==> src/rtl/uart1_rx_if.sv <==
// UART1 receive-side signal bundle: serial line in, received byte and status out.
interface uart1_rx_if;
   logic       serial_in;
   logic [7:0] rx_data;
   logic       rx_valid;
   logic       framing_error;
   logic       busy;

   // Driver of the line / consumer of the received byte
   modport master (
      output serial_in,
      input  rx_data,
      input  rx_valid,
      input  framing_error,
      input  busy
   );

   // The receiver itself
   modport slave (
      input  serial_in,
      output rx_data,
      output rx_valid,
      output framing_error,
      output busy
   );
endinterface

==> src/rtl/uart1_rx.sv <==
// UART1 8N1 serial receiver: start-bit qualification at mid-bit, LSB-first
// data capture, stop-bit check with framing-error reporting.
//
// state | meaning
// ------+----------------------------------------------------------------
// IDLE  | line high, waiting for a low level on the synchronized input
// START | counting to mid-start-bit; a high sample there is a glitch
// DATA  | sampling 8 data bits, one every CLKS_PER_BIT cycles
// STOP  | sampling the stop bit at its middle; 1 = good frame, 0 = error
// BREAK | stop bit was low; wait for the line to return high
module uart1_rx #(
   parameter int CLKS_PER_BIT = 16,   // >= 4 and even
   parameter int CNT_W        = 8     // 2**CNT_W > CLKS_PER_BIT
) (
   input  logic  clk,
   input  logic  rst,                 // asynchronous, active low
   uart1_rx_if.slave rx
);

   typedef enum logic [2:0] {
      IDLE  = 3'd0,
      START = 3'd1,
      DATA  = 3'd2,
      STOP  = 3'd3,
      BREAK = 3'd4
   } state_t;

   localparam logic [CNT_W-1:0] HALF_M1 = CNT_W'(CLKS_PER_BIT / 2 - 1);
   localparam logic [CNT_W-1:0] FULL_M1 = CNT_W'(CLKS_PER_BIT - 1);

   logic       sync1_q, sync2_q;
   logic       s_in;

   state_t           state_q, state_d;
   logic [CNT_W-1:0] cnt_q, cnt_d;
   logic [2:0]       bit_idx_q, bit_idx_d;
   logic [7:0]       shift_q, shift_d;
   logic [7:0]       rx_data_q, rx_data_d;
   logic             rx_valid_q, rx_valid_d;
   logic             framing_error_q, framing_error_d;
   logic             busy_q, busy_d;

   // Two-flop synchronizer; preset to the idle line level
   always_ff @(posedge clk or negedge rst) begin
      if (!rst) begin
         sync1_q <= 1'b1;
         sync2_q <= 1'b1;
      end else begin
         sync1_q <= rx.serial_in;
         sync2_q <= sync1_q;
      end
   end

   assign s_in = sync2_q;

   // Next-state and output computation for the receive FSM
   always_comb begin
      state_d         = state_q;
      cnt_d           = cnt_q;
      bit_idx_d       = bit_idx_q;
      shift_d         = shift_q;
      rx_data_d       = rx_data_q;
      rx_valid_d      = 1'b0;
      framing_error_d = 1'b0;

      case (state_q)
         IDLE: begin
            cnt_d = '0;
            if (!s_in) state_d = START;
         end

         START: begin
            if (cnt_q == HALF_M1) begin
               cnt_d     = '0;
               bit_idx_d = 3'd0;
               state_d   = s_in ? IDLE : DATA;
            end else begin
               cnt_d = cnt_q + 1'b1;
            end
         end

         DATA: begin
            if (cnt_q == FULL_M1) begin
               cnt_d              = '0;
               shift_d[bit_idx_q] = s_in;
               if (bit_idx_q == 3'd7) state_d = STOP;
               else                   bit_idx_d = bit_idx_q + 3'd1;
            end else begin
               cnt_d = cnt_q + 1'b1;
            end
         end

         STOP: begin
            if (cnt_q == FULL_M1) begin
               cnt_d = '0;
               // Leaving STOP at mid-stop-bit lets a back-to-back start edge be caught
               if (s_in) begin
                  rx_data_d  = shift_q;
                  rx_valid_d = 1'b1;
                  state_d    = IDLE;
               end else begin
                  framing_error_d = 1'b1;
                  state_d         = BREAK;
               end
            end else begin
               cnt_d = cnt_q + 1'b1;
            end
         end

         BREAK: begin
            cnt_d = '0;
            if (s_in) state_d = IDLE;
         end

         default: begin
            cnt_d   = '0;
            state_d = IDLE;
         end
      endcase

      busy_d = (state_d != IDLE);
   end

   // FSM state and registered outputs
   always_ff @(posedge clk or negedge rst) begin
      if (!rst) begin
         state_q         <= IDLE;
         cnt_q           <= '0;
         bit_idx_q       <= 3'd0;
         shift_q         <= 8'h00;
         rx_data_q       <= 8'h00;
         rx_valid_q      <= 1'b0;
         framing_error_q <= 1'b0;
         busy_q          <= 1'b0;
      end else begin
         state_q         <= state_d;
         cnt_q           <= cnt_d;
         bit_idx_q       <= bit_idx_d;
         shift_q         <= shift_d;
         rx_data_q       <= rx_data_d;
         rx_valid_q      <= rx_valid_d;
         framing_error_q <= framing_error_d;
         busy_q          <= busy_d;
      end
   end

   assign rx.rx_data       = rx_data_q;
   assign rx.rx_valid      = rx_valid_q;
   assign rx.framing_error = framing_error_q;
   assign rx.busy          = busy_q;

endmodule

==> src/flat_wrapper.sv <==
// flat-port wrapper written by rule: the top's interface ports become plain ports
module uart1_rx_flat 
#(
   parameter int CLKS_PER_BIT = 16,                   
   parameter int CNT_W        = 8                               
)
  (clk, rst, rx_serial_in, rx_rx_data, rx_rx_valid, rx_framing_error, rx_busy);
  uart1_rx_if rx_i ();
  input  logic clk;
  input  logic rst;
  input wire logic [$bits(rx_i.serial_in)-1:0] rx_serial_in;
  output wire logic [$bits(rx_i.rx_data)-1:0] rx_rx_data;
  output wire logic [$bits(rx_i.rx_valid)-1:0] rx_rx_valid;
  output wire logic [$bits(rx_i.framing_error)-1:0] rx_framing_error;
  output wire logic [$bits(rx_i.busy)-1:0] rx_busy;
  assign rx_i.serial_in = rx_serial_in;
  assign rx_rx_data = rx_i.rx_data;
  assign rx_rx_valid = rx_i.rx_valid;
  assign rx_framing_error = rx_i.framing_error;
  assign rx_busy = rx_i.busy;
  uart1_rx #(.CLKS_PER_BIT(CLKS_PER_BIT), .CNT_W(CNT_W)) u_core (.clk(clk), .rst(rst), .rx(rx_i));
endmodule
==> config.mk <==
export PLATFORM = asap7
export DESIGN_NAME = uart1_rx_flat
export DESIGN_NICKNAME = d
export VERILOG_FILES = /design/src/rtl/uart1_rx_if.sv /design/src/rtl/uart1_rx.sv /design/src/flat_wrapper.sv
export SDC_FILE = /design/constraint.sdc
export NUM_CORES = 1
export LEC_CHECK = 0
export ABC_AREA = 0
export BUFFER_PORTS_ARGS = -buffer_cell BUFx2_ASAP7_75t_R
export CAP_MARGIN = 20
export CORE_MARGIN = 2.5
export CORE_UTILIZATION = 64
export CORNER = TC
export DETAILED_ROUTE_END_ITERATION = 16
export GPL_TIMING_DRIVEN = 0
export PLACE_DENSITY = 0.87
export SKIP_CTS_REPAIR_TIMING = 1
export SLEW_MARGIN = 5
export SYNTH_ARGS = -nofsm -noshare
export SYNTH_HDL_FRONTEND = slang
export SYNTH_SLANG_ARGS = --single-unit
==> constraint.sdc <==
# times in ps, capacitances in fF
create_clock -name clk -period 575 [get_ports clk]
set_clock_uncertainty 15 [all_clocks]
set_input_delay 57.5 -clock clk [delete_from_list [all_inputs] [get_ports clk]]
set_output_delay 57.5 -clock clk [all_outputs]
set_load 1 [all_outputs]
-- Word level (Yosys, flattened, before mapping)
Index checks and enable logic that the tools add are counted.
- logic and storage cells: 57
- input port bits: 3
- bits in registers: 35
- reductions and logical operators: 8
- multiplexer cells: 25
- add/sub/neg operators: 2
- eq/ne operators: 10
- $lt $le $gt $ge: 2
- operators with widths (kind ; number):
    $mux W3 ; 10
    $mux W8 ; 2
    $pmux W8 S2 ; 1
    $pmux W3 S5 ; 1
    $add A8 B1 Y8 const B ; 1
    $bwmux W8 ; 1
    $eq A8 B3 Y1 const B ; 1
    $eq A8 B4 Y1 const B ; 1
    $mux W1 ; 7
    $eq A3 B2 Y1 const B ; 2
    $eq A3 B3 Y1 const B ; 2
    $pmux W3 S2 ; 1
    $lt A3 B4 Y1 const B ; 1
    $ne A2 B1 Y1 const B ; 2
    $reduce_and A4 Y1 ; 1
    $add A3 B1 Y3 const B ; 1
    $demux W1 S3 ; 1
    $eq A3 B1 Y1 const B ; 1
    $ge A3 B1 Y1 const B ; 1
    $logic_not A3 Y1 ; 1
    $reduce_and A3 Y1 ; 1
    $reduce_bool A3 Y1 ; 1
    $mux W2 ; 1
    $ne A2 B2 Y1 const B ; 1
    other kinds (4) ; 4

-- Depth between registers and ports, before layout
Gate-level depths: netlist (run 1).
- word-level depth: 5
- gate-level depth with buffers: 6
- mapped depth without buffers: 4

-- Least setup slack after synthesis (run 1)
Ideal clock, no wire load.
- path type: register to register
- start point: register u_core.cnt_q[0]
- end point: register u_core.shift_q[1]
- data required time: 536.5 ps
- cell stages (with the launch flop): 6
- data arrival time: 263.1 ps
- library setup time: 23.5 ps
- setup slack: 273.4 ps
- path through: DFFASRHQNx1 OR4x1 BUFx6f OR4x1 OR5x1 AOI21x1
- longest elaborated chain between the ends: 2
- ends and longest elaborated chain (what ; RTL line ; RTL):
    start: declaration ; uart1_rx.sv:35 ; logic [CNT_W-1:0] cnt_q, cnt_d;
    start signal: assignment ; uart1_rx.sv:137 ; cnt_q <= cnt_d;
    $eq A8 B4 Y1 ; uart1_rx.sv:83 ; if (cnt_q == FULL_M1) begin
    $reduce_and A2 Y1 (no source line) ; -- ;
    end signal: assignment ; uart1_rx.sv:139 ; shift_q <= shift_d;
    end: declaration ; uart1_rx.sv:37 ; logic [7:0] shift_q, shift_d;
Every way passes these cells.
A chain may end at the register's enable or synchronous reset.

-- Worst setup path in the final report (run 1)
- start point: register u_core.cnt_q[4]
- end point: register u_core.rx_data_q[3] (netlist: u_core.rx.rx_data[3])
- longest elaborated chain between the ends: 2
- ends and longest elaborated chain (what ; RTL line ; RTL):
    $eq A8 B4 Y1 ; uart1_rx.sv:94 ; if (cnt_q == FULL_M1) begin
    $reduce_and A3 Y1 (no source line) ; -- ;
    end signal: assignment ; uart1_rx.sv:140 ; rx_data_q <= rx_data_d;
    end: declaration ; uart1_rx.sv:38 ; logic [7:0] rx_data_q, rx_data_d;
Every way passes these cells.

==> run summary, run 1 <==
Minimum clock period: 325 ps
Io pins: 14
Cell taking the most area after synthesis: DFFASRHQNx1
GR Overflow Total: 0
Leak: 22.0 nW
Peak Freq: 3.08 GHz
Die Y: 11.5 um
Primary flip-flop cell chosen by synthesis mapping: DFFASRHQNx1
Synth unique cells: 27
Gr usage total: 4.29%
Cell Area, Synth: 27.1 sq um
Hold slack: 6.08 ps
Die area: 132 sq um
Vias in the first global route: 1746
H-tree Lvls: 2
CTS tree: built
Max Slew Vio Count: 0
Syn_area_per_cell: 0.151 sq um
Placer Congestion: 0.512
Antenna cell count: 0
Vias: 1904
Worst-path maximum fanout: 10
Critical Path RT: 591 ps
Max-Cap Viols: 0
Post-Route WL: 466 um
Die width: 11.5 um
Final setup violation count: 0
Register area share after synthesis: 49.0%
IO buf count: 13
Crit path launch type: flop
Initial DRC count: 48
Fillcell total: 190
Crit path DAT: 341 ps
Max-slew headroom at the worst pin: 52.0%
Total Power: 0.208 mW
DR WL/cell: 1.66 um
CTS root buf: BUFx2
Cell row count: 23
Most frequent cell after synthesis: DFFASRHQNx1
Core ar.: 39.9 sq um
Routed vias/inst: 6.78
Top cell type's share of synthesized area: 49.0%
PwrDens: 6570 mW/mm^2
Remaining DRCs: 0
Share of cells above drive strength 1: 23.8%
Crit. End Element: flop
Area growth, synth to finish: 16.9%
Worst-margin pin slew: 154 ps
Post-synth top cells: DFFASRHQNx1, INVx1, AND4x1, AOI21x1, AND3x1
Worst-skew pair later-pin latency: 50 ps
Top cells by area, synth: DFFASRHQNx1, AOI21x1, AND4x1
Synth Warn #: 1
Status: complete, no violations
Total iterations of the first detailed-routing run: 4
CTS buffer count: 5
Final Cycle Share: 56.5%
First-pass GRT wire length: 790 um
Final setup margin: 250 ps
Worst Hold Class: in2reg
Setup CP Type: reg2reg
Detailed placement HPWL: 357 um
Setup TNS Final: 0 ps
Placement Setup Slack: 252 ps
Sink Count: 35
Number of hold violations in the final report: 0
Starting Density: 67.9%
Gate Count Post-Synth: 180
FFs w/ async S/R, synth: 100%
Nets@finish: 238
Antenna Violating Nets Remaining: 0
Peak VDD IR: 2.46 mV
Flop2flop setup slack: 250 ps
RSZ-0062 raised after global routing: false
Bufs on Longest Clock Path: 2
FF+latch count, synth: 35
Reg clk slew, reported paths: 29 ps
Largest net degree at the start of global routing: 36
worst paths after layout:
kind	startpoint	to	cells after the start
worst max-delay path	u_core.cnt_q[4]	u_core.rx.rx_data[3]	6
worst max register to register	u_core.cnt_q[4]	u_core.rx.rx_data[3]	6
worst min register to register	u_core.sync1_q	u_core.s_in	1
worst min-delay path	rx_serial_in	u_core.sync1_q	2
min in group asynchronous	rst	u_core.rx.rx_data[6]	1
max in group asynchronous	rst	u_core.sync1_q	1
registers in the layout, summed over array words and instances, names as in the netlist:
signal / cells
u_core.rx.rx_valid: 1
u_core.state_q: 3
u_core.s_in: 1
u_core.rx.busy: 1
u_core.bit_idx_q: 3
u_core.rx.framing_error: 1
u_core.rx.rx_data: 8
u_core.cnt_q: 8
u_core.sync1_q: 1
u_core.shift_q: 8
power breakdown:
part | internal [mW] | switching (mW)
registers | 0.0659 | 0.0127
clock network | 0.0219 | 0.0223
logic | 0.0389 | 0.0464
total | 0.127 | 0.0814
cells by family after synthesis:
family | Yosys count | synth area share, %
simple gates | 76 | 28.2
flops | 35 | 49.0
buf+inv | 33 | 6.94
compound gates | 32 | 13.9
xor+xnor | 3 | 1.78
other cells | 1 | 0.161
layout by cell type (no fill, tap or decap):
cell type and n:
OR2x2 2, OR3x1 4, AND4x1 16, BUFx2 29
NAND3x1 1, BUFx3 1, DFFASRHQNx1 35, OR4x1 6
NOR3x1 2, AND2x2 8, BUFx6f 1, AO211x2 1
TIEHIx1 35, NAND2x1 7, XOR2x2 3, AO32x1 1
BUFx8 1, AND3x1 12, OR5x1 7, INVx1 21
AND5x1 9, OA22x2 1, BUFx10 1, NOR2x1 2
AOI21x1 16, OA211x2 5, OA21x2 3, AO21x1 2
OAI21x1 3
cell type report:
cell class,instances,area (sq um),area share [%]
plain buffers,12,0.962,3.04
clock buffers,7,0.744,2.35
inverters,21,0.919,2.90
multi-input cells,111,11.9,37.6
flip-flops and latches,35,13.3,41.9
well taps,46,1.34,4.23
tie cells,35,1.53,4.83
repair buffers,14,1.02,3.22
through the flow:
stage               utilization [%]  cell area (sq um)  std cells
floorplan                         -               28.6        214
global placement               77.4               30.9        273
detailed placement             77.4               30.9        273
CTS                            79.2               31.6        280
global route                   79.4               31.7        281
finish                         79.4               31.7        281
layer usage:
metal | track usage (%) | wire length, um
M7 | 0 | 0
M6 | 0 | 0
M5 | 0.819 | 5
M4 | 1.28 | 45
M3 | 9.63 | 260
M2 | 8.84 | 154
worst max-delay path, cell delays in order (launching register included):
cell         delay, ps
DFFASRHQNx1         83
AND4x1              41
BUFx2               34
AND3x1              34
BUFx2               34
NAND3x1             39
AOI21x1             21
No activity file was read; power rests on OpenSTA's default activity.
==> inputs of run 2 (changes only) <==
- CORE_UTILIZATION: 64 -> 60
- PLACE_DENSITY: 0.87 -> 0.83
- clock period: 575 -> 330 ps (I/O delays scaled with it)
==> run 2 against run 1 <==
  * Sequential share of layout area shrank 0.81 points
  * Critical path depth decreased by 1
  * Hold slack better by 0.22 ps
  * Combinational power increased by 75%
  * Utilization down 4.3 points
  * Register-to-register slack lost 240 ps
  * Setup slack worse by 240 ps
  * Die area grew 3.8%
  * Count of clock-buffer cells in the layout unchanged
  * Global-route usage shrank 0.094 points
  * Non-clock buffer count grew 7
  * Largest power group unchanged
==> run summary, run 2 (synthesized netlist as in run 1, its figures left out) <==
Status: complete, no violations
Core ar.: 43.0 sq um
CTS root buf: BUFx2
Io pins: 14
Post-Route WL: 469 um
Die area: 137 sq um
Cell row count: 24
Nets@finish: 245
GR Overflow Total: 0
Fillcell total: 198
Worst-skew pair later-pin latency: 51 ps
Crit. End Element: flop
DR WL/cell: 1.62 um
Total iterations of the first detailed-routing run: 3
Setup CP Type: reg2reg
Number of hold violations in the final report: 0
Vias: 1921
Worst-margin pin slew: 151 ps
Share of cells above drive strength 1: 26.0%
Commonest cells after routing, fill and taps aside: DFFASRHQNx1, TIEHIx1, BUFx2, INVx1
Worst Hold Class: in2async
Setup TNS Final: 0 ps
Bufs on Longest Clock Path: 2
Routed vias/inst: 6.62
Die Y: 11.7 um
CTS buffer count: 5
PwrDens: 11200 mW/mm^2
Sink Count: 35
Largest net degree at the start of global routing: 36
Antenna cell count: 0
Peak VDD IR: 2.56 mV
Final Cycle Share: 96.7%
Remaining DRCs: 0
Peak Freq: 3.13 GHz
Reg clk slew, reported paths: 31 ps
First-pass GRT wire length: 771 um
IO buf count: 13
H-tree Lvls: 2
Max Slew Vio Count: 0
Crit path launch type: flop
Area growth, synth to finish: 19.3%
Vias in the first global route: 1758
Reg2Reg Depth: 5
Antenna Violating Nets Remaining: 0
Crit path DAT: 338 ps
Minimum clock period: 319 ps
Critical Path RT: 349 ps
Final non-filler cell area: 32.3 sq um
RSZ-0062 raised after global routing: false
Initial DRC count: 43
Max-Cap Viols: 0
Starting Density: 63.0%
Placer Congestion: 0.521
Detailed placement HPWL: 359 um
CTS tree: built
Placed inst area: 30.9 sq um
Final setup violation count: 0
Max-slew headroom at the worst pin: 53.0%
Worst-path maximum fanout: 10
Total Power: 0.362 mW
Gr usage total: 4.19%
Die width: 11.7 um
Leak: 23.1 nW
[run 2: changes by cell type in the layout (fill, tap and decap cells not counted), sizes merged]
cell,before,now
BUF,33,40
[run 2: final timing paths]
path / from / to / slack (ps)
hold reg to reg: u_core.sync1_q / u_core.s_in / 31
hold / removal: rst / u_core.rx.rx_data[5] / 6
setup / recovery: u_core.cnt_q[0] / u_core.shift_q[6] / 11
setup reg to reg: u_core.cnt_q[0] / u_core.shift_q[6] / 11
max in group asynchronous: rst / u_core.sync1_q / 224
min in group clk: rx_serial_in / u_core.sync1_q / 13
[run 2: report_power, final]
part / switching [mW] / internal, mW
Clock: 0.0386 / 0.0382
Sequential: 0.0221 / 0.115
Combinational: 0.0799 / 0.0688
Total: 0.141 / 0.222
[run 2: final cells by class]
cell class                      count  area, sq um  area share, %
Sequential cell                    35         13.3           41.0
Multi-Input combinational cell    111         11.9           36.9
Timing Repair Buffer               21         1.59           4.92
Tie cell                           35         1.53           4.74
Tap cell                           48         1.40           4.33
Buffer                             12        0.962           2.98
Inverter                           21        0.919           2.84
Clock buffer                        7        0.744           2.30
[run 2: per-layer routing]
layer	routed length [um]	track usage, %	part of all wire (%)	up-vias
M1	-	-	-	745
M2	167	8.77	36	1066
M3	257	8.90	55	104
M4	38	1.55	8.1	6
M5	5	0.986	1.1	0
M6	0	0	0	0
M7	0	0	0	-
[run 2: worst max-delay path: stages, from the launching register on]
cell and delay [ps]:
DFFASRHQNx1 86, OR4x1 48, BUFx6f 24, OR4x1 58, OR5x1 55, AOI21x1 14
[run 2: stage by stage]
stage | utilization, % | hold WS [ps] | cells | setup slack [ps]
2_1_floorplan | - | -8.67 | 214 | 28.4
3_3_place_gp | 71.9 | 23.4 | 275 | 9.08
3_5_place_dp | 71.9 | 23.6 | 275 | 5.54
4_1_cts | 73.6 | -38.5 | 282 | 3.54
5_1_grt | 75.1 | 8.75 | 290 | 3.66
6_report | 75.1 | 6.29 | 290 | 10.9
